File: src/rtl/cb_param_cfg_pkg.sv
// Shared definitions for the connection-box configuration chain: state encoding,
// select widths, frame length and frame field offsets.
package cb_cfg_pkg;

  typedef enum logic [2:0] {
    ST_IDLE,
    ST_SHIFT,
    ST_CHECK,
    ST_DONE,
    ST_ERR
  } cfg_state_e;

  localparam int unsigned PARITY_POS = 0;

  function automatic int unsigned sel_width(input int unsigned n);
    return (n > 1) ? $clog2(n) : 1;
  endfunction

  function automatic int unsigned frame_len(input int unsigned ni, input int unsigned nt,
                                            input int unsigned no);
    return ni * (sel_width(nt) + 1) + nt * (sel_width(no) + 1) + 1;
  endfunction

  // Input fields sit at the MSB end; field i spans {in_en, in_sel} with in_sel at the LSB.
  function automatic int unsigned in_field_lsb(input int unsigned ni, input int unsigned nt,
                                               input int unsigned no, input int unsigned i);
    return frame_len(ni, nt, no) - (i + 1) * (sel_width(nt) + 1);
  endfunction

  function automatic int unsigned trk_field_lsb(input int unsigned ni, input int unsigned nt,
                                                input int unsigned no, input int unsigned t);
    return frame_len(ni, nt, no) - ni * (sel_width(nt) + 1) - (t + 1) * (sel_width(no) + 1);
  endfunction

endpackage

File: src/rtl/cb_param_cfg_if.sv
// Configuration/programming signal group of a connection box.
interface cb_param_cfg_if;
  logic prgm_b;
  logic cb_prgm_b;
  logic cb_prgm_b_in;
  logic cb_prgm_b_out;
  logic bit_in;
  logic cfg_done;
  logic cfg_err;

  modport master (
    output prgm_b, cb_prgm_b, cb_prgm_b_in, bit_in,
    input  cb_prgm_b_out, cfg_done, cfg_err
  );

  modport slave (
    input  prgm_b, cb_prgm_b, cb_prgm_b_in, bit_in,
    output cb_prgm_b_out, cfg_done, cfg_err
  );
endinterface

File: src/rtl/cb_param_cfg_chain.sv
// Serial configuration chain: token-gated shift into a shadow frame, parity check,
// commit to the active frame on the end of global programming, decoded field outputs.
module cb_cfg_chain
  import cb_cfg_pkg::*;
#(
  parameter int unsigned NUM_TRACKS = 8,
  parameter int unsigned NUM_IN     = 4,
  parameter int unsigned NUM_OUT    = 2,
  localparam int unsigned TW = sel_width(NUM_TRACKS),
  localparam int unsigned QW = sel_width(NUM_OUT)
) (
  input  logic                             clk,
  input  logic                             reset,
  cb_param_cfg_if.slave                    cfg,
  output logic [NUM_IN-1:0]                in_en,
  output logic [NUM_IN-1:0][TW-1:0]        in_sel,
  output logic [NUM_TRACKS-1:0]            trk_en,
  output logic [NUM_TRACKS-1:0][QW-1:0]    trk_sel
);

  localparam int unsigned FL = frame_len(NUM_IN, NUM_TRACKS, NUM_OUT);
  localparam int unsigned CW = $clog2(FL);
  localparam logic [CW-1:0] CNT_LAST = CW'(FL - 1);

  cfg_state_e      state;
  logic [CW-1:0]   cnt;
  logic [FL-1:0]   shadow;
  logic [FL-1:0]   active;
  logic            sel;

  assign sel = !cfg.cb_prgm_b && !cfg.cb_prgm_b_in;

  always_ff @(posedge clk or negedge reset) begin
    if (!reset) begin
      state             <= ST_IDLE;
      cnt               <= '0;
      shadow            <= '0;
      active            <= '0;
      cfg.cb_prgm_b_out <= 1'b1;
      cfg.cfg_done      <= 1'b0;
      cfg.cfg_err       <= 1'b0;
    end else begin
      case (state)
        ST_IDLE: begin
          cfg.cb_prgm_b_out <= 1'b1;
          // The first frame bit is taken on the entry edge, so SHIFT starts counting at 1.
          if (!cfg.prgm_b && sel) begin
            shadow <= {shadow[FL-2:0], cfg.bit_in};
            cnt    <= CW'(1);
            state  <= ST_SHIFT;
          end
        end
        ST_SHIFT: begin
          if (cfg.prgm_b) begin
            cnt         <= '0;
            cfg.cfg_err <= 1'b1;
            state       <= ST_IDLE;
          end else if (sel) begin
            shadow <= {shadow[FL-2:0], cfg.bit_in};
            if (cnt == CNT_LAST) begin
              cnt   <= '0;
              state <= ST_CHECK;
            end else begin
              cnt <= cnt + CW'(1);
            end
          end
        end
        ST_CHECK: begin
          cfg.cb_prgm_b_out <= 1'b0;
          if (^shadow) begin
            cfg.cfg_err <= 1'b1;
            state       <= ST_ERR;
          end else begin
            state <= ST_DONE;
          end
        end
        ST_DONE: begin
          if (cfg.prgm_b) begin
            active            <= shadow;
            cfg.cfg_done      <= 1'b1;
            cfg.cfg_err       <= 1'b0;
            cfg.cb_prgm_b_out <= 1'b1;
            state             <= ST_IDLE;
          end
        end
        ST_ERR: begin
          if (cfg.prgm_b) begin
            cfg.cb_prgm_b_out <= 1'b1;
            state             <= ST_IDLE;
          end
        end
        default: state <= ST_IDLE;
      endcase
    end
  end

  for (genvar gi = 0; gi < NUM_IN; gi++) begin : g_in
    localparam int unsigned LSB = in_field_lsb(NUM_IN, NUM_TRACKS, NUM_OUT, gi);
    assign in_en[gi]  = active[LSB + TW];
    assign in_sel[gi] = active[LSB +: TW];
  end

  for (genvar gt = 0; gt < NUM_TRACKS; gt++) begin : g_trk
    localparam int unsigned LSB = trk_field_lsb(NUM_IN, NUM_TRACKS, NUM_OUT, gt);
    assign trk_en[gt]  = active[LSB + QW];
    assign trk_sel[gt] = active[LSB +: QW];
  end

endmodule

File: src/rtl/cb_param_cfg.sv
// Connection box: track-to-input and output-to-track select muxes driven by the
// committed configuration; everything is held inactive while programming is in progress.
module cb_param_cfg
  import cb_cfg_pkg::*;
#(
  parameter int unsigned NUM_TRACKS = 8,
  parameter int unsigned NUM_IN     = 4,
  parameter int unsigned NUM_OUT    = 2
) (
  input  logic                  clk,
  input  logic                  reset,
  cb_param_cfg_if.slave         cfg,
  input  logic [NUM_TRACKS-1:0] track_in,
  output logic [NUM_TRACKS-1:0] track_out,
  output logic [NUM_TRACKS-1:0] track_oe,
  input  logic [NUM_OUT-1:0]    lb_q,
  output logic [NUM_IN-1:0]     lb_x
);

  localparam int unsigned TW = sel_width(NUM_TRACKS);
  localparam int unsigned QW = sel_width(NUM_OUT);

  logic [NUM_IN-1:0]             in_en;
  logic [NUM_IN-1:0][TW-1:0]     in_sel;
  logic [NUM_TRACKS-1:0]         trk_en;
  logic [NUM_TRACKS-1:0][QW-1:0] trk_sel;

  cb_cfg_chain #(
    .NUM_TRACKS (NUM_TRACKS),
    .NUM_IN     (NUM_IN),
    .NUM_OUT    (NUM_OUT)
  ) u_chain (
    .clk     (clk),
    .reset   (reset),
    .cfg     (cfg),
    .in_en   (in_en),
    .in_sel  (in_sel),
    .trk_en  (trk_en),
    .trk_sel (trk_sel)
  );

  // Out-of-range selects fall through to the disabled value.
  for (genvar gi = 0; gi < NUM_IN; gi++) begin : g_x
    assign lb_x[gi] = (cfg.prgm_b && in_en[gi] && (32'(in_sel[gi]) < NUM_TRACKS))
                      ? track_in[in_sel[gi]] : 1'b0;
  end

  for (genvar gt = 0; gt < NUM_TRACKS; gt++) begin : g_t
    assign track_oe[gt]  = cfg.prgm_b && trk_en[gt] && (32'(trk_sel[gt]) < NUM_OUT);
    assign track_out[gt] = track_oe[gt] ? lb_q[trk_sel[gt]] : 1'b0;
  end

endmodule

File: src/flat_wrapper.sv
// flat-port wrapper written by rule: the top's interface ports become plain ports
module cb_param_cfg_flat import cb_cfg_pkg::*;
#(
  parameter int unsigned NUM_TRACKS = 8,
  parameter int unsigned NUM_IN     = 4,
  parameter int unsigned NUM_OUT    = 2
)
  (clk, reset, track_in, track_out, track_oe, lb_q, lb_x, cfg_prgm_b, cfg_cb_prgm_b, cfg_cb_prgm_b_in, cfg_bit_in, cfg_cb_prgm_b_out, cfg_cfg_done, cfg_cfg_err);
  cb_param_cfg_if cfg_i ();
  input  logic clk;
  input  logic reset;
  input  logic [NUM_TRACKS-1:0] track_in;
  output logic [NUM_TRACKS-1:0] track_out;
  output logic [NUM_TRACKS-1:0] track_oe;
  input  logic [NUM_OUT-1:0] lb_q;
  output logic [NUM_IN-1:0] lb_x;
  input wire logic [$bits(cfg_i.prgm_b)-1:0] cfg_prgm_b;
  input wire logic [$bits(cfg_i.cb_prgm_b)-1:0] cfg_cb_prgm_b;
  input wire logic [$bits(cfg_i.cb_prgm_b_in)-1:0] cfg_cb_prgm_b_in;
  input wire logic [$bits(cfg_i.bit_in)-1:0] cfg_bit_in;
  output wire logic [$bits(cfg_i.cb_prgm_b_out)-1:0] cfg_cb_prgm_b_out;
  output wire logic [$bits(cfg_i.cfg_done)-1:0] cfg_cfg_done;
  output wire logic [$bits(cfg_i.cfg_err)-1:0] cfg_cfg_err;
  assign cfg_i.prgm_b = cfg_prgm_b;
  assign cfg_i.cb_prgm_b = cfg_cb_prgm_b;
  assign cfg_i.cb_prgm_b_in = cfg_cb_prgm_b_in;
  assign cfg_i.bit_in = cfg_bit_in;
  assign cfg_cb_prgm_b_out = cfg_i.cb_prgm_b_out;
  assign cfg_cfg_done = cfg_i.cfg_done;
  assign cfg_cfg_err = cfg_i.cfg_err;
  cb_param_cfg #(.NUM_TRACKS(NUM_TRACKS), .NUM_IN(NUM_IN), .NUM_OUT(NUM_OUT)) u_core (.clk(clk), .reset(reset), .cfg(cfg_i), .track_in(track_in), .track_out(track_out), .track_oe(track_oe), .lb_q(lb_q), .lb_x(lb_x));
endmodule
File: config.mk
export PLATFORM = ihp-sg13g2
export DESIGN_NAME = cb_param_cfg_flat
export DESIGN_NICKNAME = d
export VERILOG_FILES = /design/src/rtl/cb_param_cfg_pkg.sv /design/src/rtl/cb_param_cfg_if.sv /design/src/rtl/cb_param_cfg_chain.sv /design/src/rtl/cb_param_cfg.sv /design/src/flat_wrapper.sv
export SDC_FILE = /design/constraint.sdc
export NUM_CORES = 1
export LEC_CHECK = 0
export BUFFER_PORTS_ARGS = -buffer_cell sg13g2_buf_2
export CAP_MARGIN = 20
export CELL_PAD_IN_SITES_DETAIL_PLACEMENT = 1
export CELL_PAD_IN_SITES_GLOBAL_PLACEMENT = 2
export CORE_MARGIN = 20
export CORE_UTILIZATION = 28
export DETAILED_ROUTE_END_ITERATION = 10
export GPL_TIMING_DRIVEN = 0
export HOLD_SLACK_MARGIN = 0.15
export PLACE_DENSITY = 0.63
export SKIP_LAST_GASP = 1
export SYNTH_ARGS = -nofsm -noshare
export SYNTH_HDL_FRONTEND = slang
export SYNTH_HIERARCHICAL = 1
export SYNTH_SLANG_ARGS = --single-unit
File: constraint.sdc
create_clock -name clk -period 2.3 [get_ports clk]
set_input_delay 0.23 -clock clk [delete_from_list [all_inputs] [get_ports clk]]
set_output_delay 0.23 -clock clk [all_outputs]
set_load 0.03 [all_outputs]
==> results_dict.tcl, run 1 <==
set metrics [dict create \
    outcome "finished, violations left" \
    violations "max-fanout violations" \
    n_fill_cell 1640 \
    ys_seq_elements 77 \
    dpl.cell_count 378 \
    clk_pin_slew_ps 30 \
    yosysWarnings 5 \
    arrival_ps 1740 \
    cts_tree "built" \
    placed_area_um2 7520 \
    die-area_um2 39300 \
    setup_tns_ps 0 \
    seq_area_frac_synth_pct 53.9 \
    die_w_um 198 \
    drt-initial-drc-count 48 \
    antenna-diode-count 0 \
    min_path_type "in2async" \
    htreeDepth 4 \
    synthTopCellsByArea "dfrbpq_1 54%, mux2_1 20%, xnor2_1 5.8%" \
    drv_fanout 1 \
    syn_nets 332 \
    num_io_pins 39 \
    die_h_um 198 \
    design_area_um2 8300 \
    relSlewSlack_pct 87.1 \
    max_freq_mhz 637 \
    synth.avg_cell_area_um2 22.2 \
    ys.flop_type "dfrbpq_1" \
    core_region_area_um2 24500 \
    p_per_area_nw_per_um2 464 \
    antenna_found_initial 0 \
    detail_route.wl_per_cell_um 31.7 \
    initial_core_util_pct 28.6 \
    metal4_usage_pct 0 \
    final.min_clock_period_ps 1570 \
    grt.overflow.total 0 \
    cts.repair.resized 0 \
    worstPathRequired_ps 2470 \
    hold_viol_final 0 \
    yosysTopAreaCell "dfrbpq_1" \
    synthCells 316 \
    synth_area_um2 7000 \
    grt_pass1_vias 2912 \
    hpwl_mm 9.80 \
    cts_num_sinks 77 \
    setup.worst_path.start "u_core/u_chain/state[2]$_DFFE_PN0P_" \
    yosys.area.top_type_share_pct 53.9 \
    final_net_count 414 \
    cts_max_path_buffers 2 \
    place.port_buffers 38 \
    crit_path_end_kind "flop" \
    irDropWorstVdd_mv 3.68 \
    finClkSkew_ps 3.35 \
    post-cts-setup-buffer-count 0 \
    grt_pass1_wl_mm 20.1 \
    rsz0062_at_grt "false" \
    viasPerCell 6.27 \
    post-place-ws_ps 637 \
    r2r_start "u_core/u_chain/state[2]$_DFFE_PN0P_" \
    drc 0 \
    fin_cells 399 \
    tap_cells 0 \
    leakagePower_nw 1030 \
    worst_pin_slew_ps 323 \
    maxCapViolCount 0 \
    setup_viol 0 \
    drv_slew 0 \
    postCtsHoldBufs 1 \
    track_usage_pct 4.59 \
    cp_max_fo 8 \
    rows 41 \
    ctsRootBufferMaster "buf_8" \
    dr.pass1.iters 4 \
    use_metal2_pct 11.3 \
    area_growth_pct 18.6 \
    gp_congestion 0.491 \
    insertion_delay_ps 290 \
    ant_nets 0 \
    routed_wl_mm 12.7 \
    ys_types 26 \
    crit_type "reg2reg" \
    grtUsagemetal3_pct 7.48 \
    critPathLaunchType "flop" \
    numCtsBuffers 17 \
    grt.busiest_layer "Metal2" \
    fin_crit_sh_pct 68.2 \
    setup_ws_ps 731 \
    grt_max_degree 17 \
    num_vias 2502 \
    drive_gt1_share_pct 16.5 \
]
==> worst paths after layout <==
kind	end	slack, ps	cells after the start
max in group asynchronous	u_core/u_chain/active[18]$_DFFE_PN0P_	1460	4
hold reg to reg	u_core/u_chain/cnt[5]$_DFFE_PN0P_	300	1
setup / recovery	u_core/u_chain/active[8]$_DFFE_PN0P_	730	8
min in group clk	u_core/u_chain/cnt[5]$_DFFE_PN0P_	300	1
hold / removal	u_core/u_chain/shadow[18]$_DFFE_PN0P_	290	2
setup reg to reg	u_core/u_chain/active[8]$_DFFE_PN0P_	730	8
==> flip-flops by register name, summed over array words and instances (netlist names) <==
register / flops
u_core/u_chain/cfg.cfg_done: 1
u_core/u_chain/active: 32
u_core/u_chain/cnt: 6
u_core/u_chain/cfg.cb_prgm_b_out: 1
u_core/u_chain/cfg.cfg_err: 1
u_core/u_chain/state: 3
u_core/u_chain/shadow: 33
==> cell type report <==
class	instances	area (um^2)	share of cell area (%)
repair buffers	63	535	6.45
clock inverters	3	16.3	0.197
flip-flops and latches	77	3770	45.4
multi-input cells	217	3070	37.0
inverters	10	54.4	0.655
clock buffers	17	749	9.02
plain buffers	12	103	1.25
==> power by group <==
part / switching [W] / internal (W)
Clock: 0.000444 / 0.00104
Combinational: 0.000205 / 0.000185
Sequential: 0.0000605 / 0.00192
Total: 0.000709 / 0.00314
==> kinds of logic after synthesis <==
group | Yosys count | share of synthesized area [%]
mux | 86 | 23.5
buf+inv | 22 | 2.25
flops | 77 | 53.9
xor+xnor | 32 | 6.63
compound gates | 23 | 3.29
simple gates | 76 | 10.5
==> Yosys cell counts, drive strengths merged, types with 2 or more instances <==
master	number
nor2	9
buf	12
o21ai	12
or2	3
nand3b	3
and2	20
inv	10
a221oi	2
xor2	4
nand3	4
nand2	11
mux2	82
a21oi	6
a21o	3
nor2b	7
nor3	11
nor4	6
xnor2	28
mux4	4
dfrbpq	77
==> per-stage QoR <==
stage                     power, W  hold slack (ps)  utilization [%]
after floorplan            0.00225              268                -
after global placement     0.00237              288             30.0
after detailed placement   0.00238              297             30.7
after CTS                  0.00389              286             33.9
after global routing       0.00398              298             33.9
final                      0.00385              286             33.9
==> per-layer routing <==
metal	vias to the layer above	wire length [um]
Metal1	1346	-
Metal2	1152	6870
Metal3	4	5780
Metal4	0	10
Metal5	-	0
==> placed cells by master, fill, tap and decap left out <==
cell type / n
mux2_1: 79
dfrbpq_1: 77
buf_2: 39
buf_1: 33
xnor2_1: 28
and2_1: 20
buf_16: 16
inv_1: 13
o21ai_1: 12
nand2_1: 11
nor3_1: 11
nor2_1: 9
nor2b_1: 7
a21oi_1: 6
nor4_2: 5
mux4_1: 4
nand3_1: 4
xor2_1: 4
mux2_2: 3
or2_1: 3
nand3b_1: 3
a21o_1: 3
buf_4: 2
a221oi_1: 2
buf_8: 1
dlygate4sd3_1: 1
and3_1: 1
nor4_1: 1
nand2b_1: 1
==> worst max-delay path: stages, from the launching register on <==
cell      delay (ps)
dfrbpq_1         170
buf_4             70
buf_1            140
nor2b_1          160
and3_1           160
buf_4            120
buf_1            130
buf_1            260
mux2_2           240
No activity file was read; power rests on OpenSTA's default activity.
==> inputs of run 2 (changes only) <==
--- a/config.mk
+++ b/config.mk
@@ -14,7 +14,7 @@
 export DETAILED_ROUTE_END_ITERATION = 10
 export GPL_TIMING_DRIVEN = 0
 export HOLD_SLACK_MARGIN = 0.15
-export PLACE_DENSITY = 0.63
+export PLACE_DENSITY = 0.65
 export SKIP_LAST_GASP = 1
 export SYNTH_ARGS = -nofsm -noshare
 export SYNTH_HDL_FRONTEND = slang
==> constraint.sdc (replaced) <==
create_clock -name clk -period 1.3 [get_ports clk]
set_input_delay 0.13 -clock clk [delete_from_list [all_inputs] [get_ports clk]]
set_output_delay 0.13 -clock clk [all_outputs]
set_load 0.03 [all_outputs]
==> run 2 against run 1 <==
  * Design area is 2.3% higher
  * Critical path depth decreased by 1
  * Cell count grew 3.3%
  * Sequential share of layout area shrank 0.81 points
  * Largest cell class unchanged
  * Largest power group unchanged
  * The flow finishes with violations (max-fanout violations, negative setup slack)
  * Critical path type unchanged
  * Global-route usage barely moved
  * Worst hold slack worse by 100 ps
  * Wire length increased by 2.0%
  * Die area is the same
  * Flip-flop and latch count did not move
==> results_dict.tcl, run 2 (same netlist as run 1, synthesis figures left out) <==
set metrics [dict create \
    crit_family "XOR/XNOR gates" \
    reg2reg_slack_ps -20 \
    die-area_um2 39300 \
    placed_area_um2 7520 \
    ant_nets 0 \
    crit_path_end_kind "flop" \
    gp_congestion 0.499 \
    register_area_um2 3790 \
    leakagePower_nw 1020 \
    n_fill_cell 1646 \
    crit_slowest_cell "dfrbpq_1" \
    antenna-diode-count 0 \
    grt_pass1_wl_mm 20.1 \
    setup_ws_ps -15.3 \
    tap_cells 0 \
    final.min_clock_period_ps 1320 \
    core_region_area_um2 24500 \
    routed_wl_mm 12.9 \
    violations "max-fanout violations, negative setup slack" \
    fin_crit_sh_pct 101 \
    antenna_found_initial 0 \
    maxCapViolCount 0 \
    ff2ff_path_depth 7 \
    final_common_cell "mux2_1" \
    critPathLaunchType "flop" \
    grt_max_degree 17 \
    die_w_um 198 \
    reg2reg_to "u_core/u_chain/cfg.cfg_err$_DFFE_PN0P_" \
    drc 0 \
    arrival_ps 1490 \
    num_io_pins 39 \
    p_per_area_nw_per_um2 806 \
    cp_slowest_stage_delay_ps 220 \
    initial_core_util_pct 28.6 \
    hpwl_mm 9.61 \
    place.port_buffers 38 \
    die_h_um 198 \
    setup_viol 1 \
    grt.overflow.total 0 \
    grt_pass1_vias 2808 \
    hold_viol_final 0 \
    detail_route.wl_per_cell_um 31.3 \
    viasPerCell 6.12 \
    drive_gt1_share_pct 22.1 \
    drt-initial-drc-count 50 \
    area_growth_pct 21.3 \
    final_cell_mix "79 x mux2_1, 67 x dfrbpq_1, 48 x buf_2" \
    drv_fanout 1 \
    relSlewSlack_pct 89.6 \
    cts_tree "built" \
    setup_tns_ps -15.3 \
    num_vias 2523 \
    min_path_type "in2async" \
    r2r_start "u_core/u_chain/shadow[19]$_DFFE_PN0P_" \
    htreeDepth 4 \
    worstPathRequired_ps 1470 \
    hold_ws_ps 182 \
    final_net_count 427 \
    cts_max_path_buffers 2 \
    crit_path_frequent_cell "xnor2_1" \
    regMostFlops "u_core/u_chain/shadow" \
    numCtsBuffers 17 \
    post-place-ws_ps -328 \
    crit_type "reg2reg" \
    finClkSkew_ps 3.42 \
    crit_buf_inv 0 \
    largestRegisters "u_core/u_chain/shadow: 33 flops, u_core/u_chain/active: 32 flops, u_core/u_chain/cnt: 6 flops" \
    irDropWorstVdd_mv 12.1 \
    ctsRootBufferMaster "buf_8" \
    max_freq_mhz 760 \
    rows 41 \
    cp_max_fo 4 \
    rsz0062_at_grt "true" \
    worst_pin_slew_ps 260 \
    insertion_delay_ps 290 \
    design_area_um2 8500 \
    dr.pass1.iters 4 \
    multi_input_area_um2 3080 \
    largest_register_ff_count 33 \
    cts_num_sinks 77 \
    drv_slew 0 \
    clk_pin_slew_ps 30 \
    outcome "finished, violations left" \
    track_usage_pct 4.63 \
    path_cells "xnor2_1 > xnor2_1 > xnor2_1 > xnor2_1 > xnor2_1 > xor2_1 > a21o_1" \
]
## run 2: cell types whose count changed in the layout (fill, tap and decap cells not counted), sizes merged
cell and delta:
buf +13
## run 2: cell type report
type	instances	area share (%)
clock inverters	3	0.192
repair buffers	76	8.11
flip-flops and latches	77	44.6
plain buffers	12	1.37
clock buffers	17	8.82
multi-input cells	217	36.3
inverters	10	0.641
## run 2: per-stage QoR
step,utilization (%),std cells,total power [W]
after floorplan,-,316,0.00398
final,34.7,412,0.00685
after global routing,34.7,412,0.00707
after global placement,30.0,354,0.00419
after detailed placement,30.7,377,0.00421
after CTS,34.7,412,0.00693
## run 2: power breakdown
group / switching (W) / internal, W / total (W)
logic: 0.000369 / 0.000358 / 0.000727
registers: 0.0000999 / 0.00340 / 0.00350
clock network: 0.000781 / 0.00184 / 0.00263
## run 2: worst max-delay path by stage
stage | startpoint | endpoint | slack, ps | depth (start not counted)
floorplan | u_core/u_chain/shadow[8]$_DFFE_PN0P_ | u_core/u_chain/cfg.cfg_err$_DFFE_PN0P_ | 100 | 7
detailed placement | cfg_prgm_b | u_core/u_chain/shadow[13]$_DFFE_PN0P_ | -330 | 7
global placement | u_core/u_chain/shadow[8]$_DFFE_PN0P_ | u_core/u_chain/state[0]$_DFFE_PN0P_ | -160 | 7
CTS | u_core/u_chain/shadow[31]$_DFFE_PN0P_ | u_core/u_chain/cfg.cfg_err$_DFFE_PN0P_ | -70 | 7
finish | u_core/u_chain/shadow[19]$_DFFE_PN0P_ | u_core/u_chain/cfg.cfg_err$_DFFE_PN0P_ | -20 | 7
global route | u_core/u_chain/shadow[10]$_DFFE_PN0P_ | u_core/u_chain/state[0]$_DFFE_PN0P_ | -180 | 7
## run 2: per-layer routing
metal | GRT usage, % | share of wire, % | routed length, um | vias up
Metal1 | - | - | - | 1371
Metal3 | 6.99 | 43 | 5530 | 4
Metal2 | 12.1 | 57 | 7340 | 1148
Metal5 | 0 | 0 | 0 | -
Metal4 | 0 | 0.22 | 28 | 0
## run 2: repair_timing
item	in CTS	in global routing
hold buffers	1	0
endpoints found under the hold margin	1	0
setup buffers	14	1
resized for setup	24	7
pin swaps	12	2
endpoints found under the setup margin	59	46
## run 2: worst reg2reg max path, delay by kind of cell, from the launching register on
kind	cells	stage delay (ps)
compound gates	1	150
xor+xnor	6	840
flops	1	220
==> inputs of run 3 (changes only) <==
--- a/config.mk
+++ b/config.mk
@@ -9,7 +9,6 @@
 export CAP_MARGIN = 20
 export CELL_PAD_IN_SITES_DETAIL_PLACEMENT = 1
 export CELL_PAD_IN_SITES_GLOBAL_PLACEMENT = 2
-export CORE_MARGIN = 20
 export CORE_UTILIZATION = 28
 export DETAILED_ROUTE_END_ITERATION = 10
 export GPL_TIMING_DRIVEN = 0
==> constraint.sdc (replaced) <==
create_clock -name clk -period 1.15 [get_ports clk]
set_input_delay 0.115 -clock clk [delete_from_list [all_inputs] [get_ports clk]]
set_output_delay 0.115 -clock clk [all_outputs]
set_load 0.03 [all_outputs]
==> run 3 against run 2 <==
  * The flow still finishes with violations (max-fanout violations, negative setup slack)
  * Worst hold slack got worse by 25 ps
  * Die area decreased by 5.0%
  * Sequential power up 13%
  * Global-route usage up 0.32 points
  * Setup slack worse by 170 ps
  * Cell count is 5.8% higher
  * Design area increased by 4.4%
  * Power rose by 16%
  * Combinational power rose by 21%
  * Non-clock buffer count grew 12
  * First-iteration DRC count up 70%
  * Critical path type unchanged
  * Critical endpoint is now u_core/u_chain/state[1]$_DFFE_PN0P_
==> results_dict.tcl, run 3 (same netlist as run 1, synthesis figures left out) <==
set metrics [dict create \
    regMostFlops "u_core/u_chain/shadow" \
    antenna-diode-count 0 \
    setup_viol 4 \
    core_region_area_um2 24400 \
    setup_ws_ps -187 \
    leakagePower_nw 1000 \
    comb_power_share_pct 11.1 \
    crit_slowest_cell "dfrbpq_1" \
    grt_pass1_vias 2890 \
    htreeDepth 4 \
    numCtsBuffers 17 \
    crit_type "reg2reg" \
    die_w_um 193 \
    hold_viol_final 0 \
    routed_wl_mm 13.0 \
    switchingPower_w 0.00146 \
    detail_route.wl_per_cell_um 29.8 \
    critPathLaunchType "flop" \
    outcome "finished, violations left" \
    path_cells "xnor2_1 > xnor2_1 > xnor2_1 > xnor2_1 > xnor2_1 > xor2_1 > buf_1 > o21ai_1" \
    worstPathRequired_ps 1330 \
    hpwl_mm 9.49 \
    insertion_delay_ps 300 \
    die-area_um2 37300 \
    p_per_area_nw_per_um2 898 \
    tap_cells 0 \
    min_path_type "in2async" \
    clk_pin_slew_ps 30 \
    ctsRootBufferMaster "buf_8" \
    metal4_usage_pct 0 \
    p_clk_share_pct 39.2 \
    cp_slowest_stage_delay_ps 220 \
    worst_pin_slew_ps 254 \
    grt_pass1_wl_mm 20.2 \
    cts_num_sinks 77 \
    crit_path_frequent_cell "xnor2_1" \
    use_metal2_pct 12.6 \
    cts_max_path_buffers 2 \
    fin_crit_sh_pct 116 \
    design_area_um2 8870 \
    drv_slew 0 \
    antenna_found_initial 0 \
    largestRegisters "u_core/u_chain/shadow: 33 flops, u_core/u_chain/active: 32 flops, u_core/u_chain/cnt: 6 flops" \
    ant_nets 0 \
    swShare_pct 18.4 \
    cp_max_fo 4 \
    drv_fanout 1 \
    relSlewSlack_pct 89.9 \
    drc 0 \
    place.port_buffers 38 \
    rsz0062_at_grt "true" \
    cts_tree "built" \
    viasPerCell 5.93 \
    irDropWorstVdd_mv 9.74 \
    arrival_ps 1520 \
    intPower_w 0.00650 \
    track_usage_pct 4.95 \
    crit_path_end_kind "flop" \
    die_h_um 193 \
    finClkSkew_ps 11.1 \
    drt-initial-drc-count 85 \
    dr.pass1.iters 4 \
    fin_util_pct 36.3 \
    largest_register_ff_count 33 \
    n_fill_cell 1621 \
    initial_core_util_pct 28.7 \
    grt_max_degree 17 \
    final_net_count 439 \
    final_cell_mix "79 x mux2_1, 55 x dfrbpq_1, 53 x buf_1" \
    grtUsagemetal3_pct 7.71 \
    max_freq_mhz 748 \
    final.min_clock_period_ps 1340 \
    grt.overflow.total 0 \
    final_common_cell "mux2_1" \
    num_io_pins 39 \
    drive_gt1_share_pct 25.2 \
    area_growth_pct 26.6 \
    grt.busiest_layer "Metal2" \
    placed_area_um2 7530 \
    maxCapViolCount 0 \
    num_vias 2587 \
    crit_buf_inv 1 \
    gp_congestion 0.477 \
    violations "max-fanout violations, negative setup slack" \
    rows 41 \
    crit_family "XOR/XNOR gates" \
    seq_power_share_pct 49.7 \
]
-- run 3: path summary, 6_finish.rpt --
path | from | slack, ps | endpoint | cells past startpoint
max reg2reg | u_core/u_chain/shadow[18]$_DFFE_PN0P_ | -190 | u_core/u_chain/state[1]$_DFFE_PN0P_ | 8
max in group asynchronous | reset | 500 | u_core/u_chain/shadow[25]$_DFFE_PN0P_ | 4
max | u_core/u_chain/shadow[18]$_DFFE_PN0P_ | -190 | u_core/u_chain/state[1]$_DFFE_PN0P_ | 8
min reg2reg | u_core/u_chain/cnt[5]$_DFFE_PN0P_ | 300 | u_core/u_chain/cnt[5]$_DFFE_PN0P_ | 1
min in group clk | cfg_prgm_b | 170 | u_core/u_chain/state[0]$_DFFE_PN0P_ | 4
min | reset | 160 | u_core/u_chain/shadow[32]$_DFFE_PN0P_ | 2
-- run 3: power by group through the flow --
stage / Sequential, W / Combinational [W] / Clock, W
CTS: 0.00396 / 0.000810 / 0.00318
global placement: 0.00400 / 0.000724 / 0
floorplan: 0.00395 / 0.000554 / 0
detailed placement: 0.00399 / 0.000753 / 0
global route: 0.00398 / 0.000973 / 0.00331
finish: 0.00396 / 0.000883 / 0.00312
-- run 3: layout make-up --
type,count,area (um^2),share of cell area [%]
Buffer,12,181,2.05
Clock buffer,29,836,9.43
Multi-Input combinational cell,217,3090,34.9
Clock inverter,3,16.3,0.184
Inverter,10,54.4,0.614
Timing Repair Buffer,88,875,9.86
Sequential cell,77,3810,43.0
-- run 3: worst register-to-register path, delay by kind of cell, from the launching register on --
family	cells	stage delay [ps]
AOI/OAI and AO/OA	1	50
xor gates and xnor gates	6	840
buffers and inverters	1	120
DFF	1	220
-- run 3: routing by layer --
metal   routed length (um)  vias up  share of wire (%)
Metal3                5680       10                 44
Metal4                  37        0               0.29
Metal2                7260     1169                 56
Metal5                   0        -                  0
Metal1                   -     1408                  -
-- run 3: metrics by stage --
stage               power (W)  instances  hold WS (ps)  TNS [ps]  setup WS (ps)
floorplan             0.00450        316           212         0           2.68
global placement      0.00472        354           286    -24690           -253
detailed placement    0.00475        377           291    -22600           -456
CTS                   0.00795        426           152      -615           -201
global route          0.00826        436           154     -1190           -293
finish                0.00796        436           157      -573           -187
-- run 3: what timing repair did --
item,CTS,global route
resized for setup,45,17
hold endpoints to repair,1,0
pin swaps,11,13
hold buffers,1,0
setup buffers,16,11
endpoints found under the setup margin,74,60
